### src/rtl/mul_and_pkg.sv
// Shared constants and the reference (a*b)&c computation for the
// mul_and checker.
package mul_and_pkg;

  localparam int WIDTH_DEFAULT = 16;
  localparam int LATENCY_MAX   = 8;
  localparam int CALC_W        = 64;

  localparam logic [15:0] ERR_SAT = 16'hFFFF;

  // Callers zero-extend operands to CALC_W and keep only the low WIDTH bits,
  // which gives the product truncated to WIDTH before the AND with c.
  function automatic logic [CALC_W-1:0] calc_expected(
    input logic [CALC_W-1:0] op_a,
    input logic [CALC_W-1:0] op_b,
    input logic [CALC_W-1:0] op_c
  );
    return (op_a * op_b) & op_c;
  endfunction

endpackage

### src/rtl/mul_and_delay.sv
// Valid + data shift register of DEPTH stages; only the valid tags are
// cleared by reset, data stages free-run.
module mul_and_delay
  import mul_and_pkg::*;
#(
  parameter int WIDTH = WIDTH_DEFAULT,
  parameter int DEPTH = 2
) (
  input  logic             clk,
  input  logic             rst,
  input  logic             in_valid,
  input  logic [WIDTH-1:0] in_data,
  output logic             out_valid,
  output logic [WIDTH-1:0] out_data
);

  logic [DEPTH-1:0] valid_q;
  logic [DEPTH-1:0] valid_d;
  logic [WIDTH-1:0] data_q [DEPTH];
  logic [WIDTH-1:0] data_d [DEPTH];

  always_comb begin
    valid_d[0] = in_valid;
    data_d[0]  = in_data;
    for (int i = 1; i < DEPTH; i++) begin
      valid_d[i] = valid_q[i-1];
      data_d[i]  = data_q[i-1];
    end
  end

  always_ff @(posedge clk) begin
    if (rst) begin
      valid_q <= '0;
    end else begin
      valid_q <= valid_d;
    end
  end

  always_ff @(posedge clk) begin
    data_q <= data_d;
  end

  assign out_valid = valid_q[DEPTH-1];
  assign out_data  = data_q[DEPTH-1];

endmodule

### config.mk
export PLATFORM = ihp-sg13g2
export DESIGN_NAME = mul_and_delay
export DESIGN_NICKNAME = d
export VERILOG_FILES = /design/src/rtl/mul_and_pkg.sv /design/src/rtl/mul_and_delay.sv
export SDC_FILE = /design/constraint.sdc
export NUM_CORES = 1
export LEC_CHECK = 0
export ABC_CLOCK_PERIOD_IN_PS = 1100
export BUFFER_PORTS_ARGS = -buffer_cell sg13g2_buf_2
export CAP_MARGIN = 20
export CORE_AREA = 20 20 83 86
export DETAILED_ROUTE_END_ITERATION = 8
export DIE_AREA = 0 0 103 106
export GPL_ROUTABILITY_DRIVEN = 0
export GPL_TIMING_DRIVEN = 0
export PLACE_DENSITY = 0.72
export SLEW_MARGIN = 20
export SYNTH_ARGS = -nofsm -noshare
export SYNTH_HDL_FRONTEND = slang
export SYNTH_SLANG_ARGS = --single-unit
### constraint.sdc
create_clock -name clk -period 1.1 [get_ports clk]
set_input_delay 0.055 -clock clk [delete_from_list [all_inputs] [get_ports clk]]
set_output_delay 0.055 -clock clk [all_outputs]
set_load 0.005 [all_outputs]
Yosys cells after proc, flatten, opt, wreduce, memory -nomap -nowiden --
Cells that the tools add are included.
Storage, ports and cells: input bits 19, logic and storage cells 3, output and inout port bits 17, register bits 34

Logic depth before layout (Yosys ltp) --
depth after elaboration 0, gate-level depth with buffers 1, mapped depth without buffers 1

Worst setup path after synthesis --
Ideal clock, no wire load.
path kind register -> register, from register valid_q[0], to register valid_q[1], required time 0.981 ns, path buffers 0, stages on the path, launching flop included 2, data arrival time 0.227 ns, setup time 0.119 ns, clock period less this slack 0.346 ns, setup slack 0.754 ns, path through dfrbpq_1 > nor2b_1
RTL lines:
- start, declared | RTL line mul_and_delay.sv:17 | logic [DEPTH-1:0] valid_q;
- start signal, assigned | RTL line mul_and_delay.sv:35 | valid_q <= valid_d;
No word-level cell between the ends.

Final worst setup path --
from register data_q (netlist bit out_data[14]), to output out_data[14]
RTL lines:
- start, declared | RTL line mul_and_delay.sv:19 | logic [WIDTH-1:0] data_q [DEPTH];
- start signal, assigned | RTL line mul_and_delay.sv:40 | data_q <= data_d;
- end, declared | RTL line mul_and_delay.sv:14 | output logic [WIDTH-1:0] out_data
No word-level cell between the ends.

==> results.toml <==
[run_status]
status = "finished clean"

[yosys]
synth_warnings = 1
yosysTopAreaCellShare_pct = 98.5
synth_comb_area_leader = "simple AND/OR/NAND/NOR gates"
synthXorXnorAreaFrac_pct = 0
muxShareOfSynthArea_pct = 0
yosysMostFrequentCell = "dfrbpq_1"
synth-seq-area-share_pct = 98.5
synth_compound_area_share_pct = 0
synth_simple_gate_area_share_pct = 1.07
synth_flop_cell = "dfrbpq_1"
ys_types = 3
netlist_instances = 37
syn_area_um2 = 1690
yosys-top-cells-count = "dfrbpq_1, nor2b_1, tiehi"
synth.area.top_cells = "dfrbpq_1, nor2b_1, tiehi"
synth_largest_area_cell = "dfrbpq_1"
syn_area_per_cell_um2 = 45.7
ys_ff_latch = 34

[timing]
skew_ps = 2.95
hold_viol = 0
fin_setup_tns_ps = 0
slew_headroom_pct = 96.4
drv_fanout = 0
min_period_ps = 554
rsz0062_at_grt = "false"
worst_pin_slew_ps = 89.1
drv_slew = 0
setup_viol_count_final = 0
fmax_mhz = 1800
fin_crit_sh_pct = 50.4

[cts]
post-cts-setup-buffers = 0
cts_inserted_buffers = 9
postCtsHoldBufs = 18
post_cts_resized = 0
cts.clk_slew.worst_paths_ps = 50
cts_tree = "built"
h-tree-depth = 3
clk_path_buf_depth = 2
cts_root_buf = "buf_2"
cts_num_sinks = 34
insertion_delay_ps = 230

[global_route]
groute.layer.metal2.usage_pct = 11.1
grt_max_degree = 9
grt.busiest_layer = "Metal2"
antenna_found_initial = 0
use_metal3_pct = 4.34
grt_first_pass_wirelength_um = 3660
grt_pass1_vias = 544
grt_remaining_overflow = 0
grtUsagemetal4_pct = 0
gr-usage-all-layers_pct = 3.59

[critical_path]
start_kind = "flip-flop"
r2r_end = "valid_q[1]$_SDFF_PP0_"
required_ps = 1040
startpoint = "out_data[14]$_DFF_P_"
cp.arrival_ps = 500
ff2ff_setup_slack_ps = 730
cp_top_family = "flip-flops"
slowest_stage = "dfrbpq_1"
crit_fanout = 1
end_kind = "primary output"
cp_num_cells = 1
r2r_cells = 1
critical_path.endpoint = "out_data[14]"
path_cells = "buf_2"
rr_startpoint = "valid_q[0]$_SDFF_PP0_"
crit_type = "reg -> out"
path_buf_inv = 1
critPathMaxStageDelay_ps = 190

[run]
maxCapViolCount = 0

[power_and_ir_drop]
power.leakage_nw = 91.7
powerDensity_nw_per_um2 = 838
combPwrFrac_pct = 4.4
seq_power_share_pct = 76.0
p_sw_share_pct = 13.4
intPower_mw = 1.93
ir_worst_vdd_uv = 4830
p_sw_uw = 297
power_mw = 2.23
p_clk_share_pct = 19.6

[routing]
ant_nets = 0
wl_metal2_um = 1590
drc_errors = 0
wl_metal3_um = 870
drt-pass1-iter-count = 4
viasPerCell = 3.74
routed-wl-metal4_um = 23
wl_um = 2480
vias = 516
post_drt_wl_per_cell_um = 18.0
drt_first_iter_violations = 10

[floorplan]
tapCellCount = 0
core-area_um2 = 3770
dieWidth_um = 103
initial_core_util_pct = 44.8
rows = 16
fp.dieH_um = 106
io_pins = 36
dieArea_um2 = 10900

[cells_and_area]
nets = 153
layoutNonFillerInstCount = 138
drive_gt1_share_pct = 31.9
n_antenna_cell = 0
n_fill_cell = 151
area_growth_pct = 57.1

[placed_design]
post-dp-hpwl_um = 1800
placed_cells = 105
io_buffer_count = 35

[min_path]
hold_path.class = "reg -> reg"
min_delay_path_depth = 0
## worst min-delay path by stage
stage,from,end
floorplan,in_data[0],data_d[0]$_DFF_P_
CTS,data_d[10]$_DFF_P_,out_data[10]$_DFF_P_
detailed placement,in_data[15],data_d[15]$_DFF_P_
finish,data_d[10]$_DFF_P_,out_data[10]$_DFF_P_
global placement,in_data[12],data_d[12]$_DFF_P_
global route,data_d[6]$_DFF_P_,out_data[6]$_DFF_P_
## flip-flops by register name (all words and copies together) (netlist names)
| register | count |
|---|---|
| out_data | 16 |
| data_d | 16 |
| valid_q | 2 |
## power groups by stage
stage / sequential [mW] / clock (mW) / combinational (mW)
finish: 1.69 / 0.435 / 0.0980
global route: 1.69 / 0.498 / 0.108
CTS: 1.69 / 0.456 / 0.0980
detailed placement: 1.71 / 0 / 0.0589
global placement: 1.71 / 0 / 0.0576
floorplan: 1.71 / 0 / 0.0130
## cell families (layout without fill, tap and decap cells)
| logic type | after synthesis | count (layout) |
|---|---|---|
| other | 1 | 34 |
| buffers and inverters | 0 | 68 |
| flip-flops | 34 | 34 |
| AND/OR/NAND/NOR | 2 | 2 |
## area by class of cell
cell class	count	area (um^2)	share of cell area, %
Multi-Input combinational cell	2	18.1	0.683
Timing Repair Buffer	53	611	23.0
Clock inverter	6	32.7	1.23
Sequential cell	34	1670	62.7
Clock buffer	9	81.6	3.07
Tie cell	34	247	9.29
## stage by stage
| stage | util (%) | worst slack (ps) | hold WS, ps | cell area (um^2) |
|---|---|---|---|---|
| 6_report | 70.4 | 546 | 197 | 2660 |
| 5_1_grt | 70.4 | 485 | 201 | 2660 |
| 4_1_cts | 70.4 | 528 | 199 | 2660 |
| 3_5_place_dp | 59.6 | 744 | 146 | 2250 |
| 3_3_place_gp | 59.6 | 742 | 146 | 2250 |
| 2_1_floorplan | - | 754 | 87.2 | 1930 |
## metal layers
metal | vias to the layer above | part of all wire (%)
Metal3 | 10 | 35
Metal2 | 200 | 64
Metal4 | 0 | 0.93
Metal1 | 306 | -
Metal5 | - | 0
## cells in the final DEF, fill, tap and decap left out, drive strengths merged
cell and n:
tiehi 34, buf 44, inv 6, nor2b 2, dfrbpq 34, dlygate4sd3 18
No activity file was read; power rests on OpenSTA's default activity.
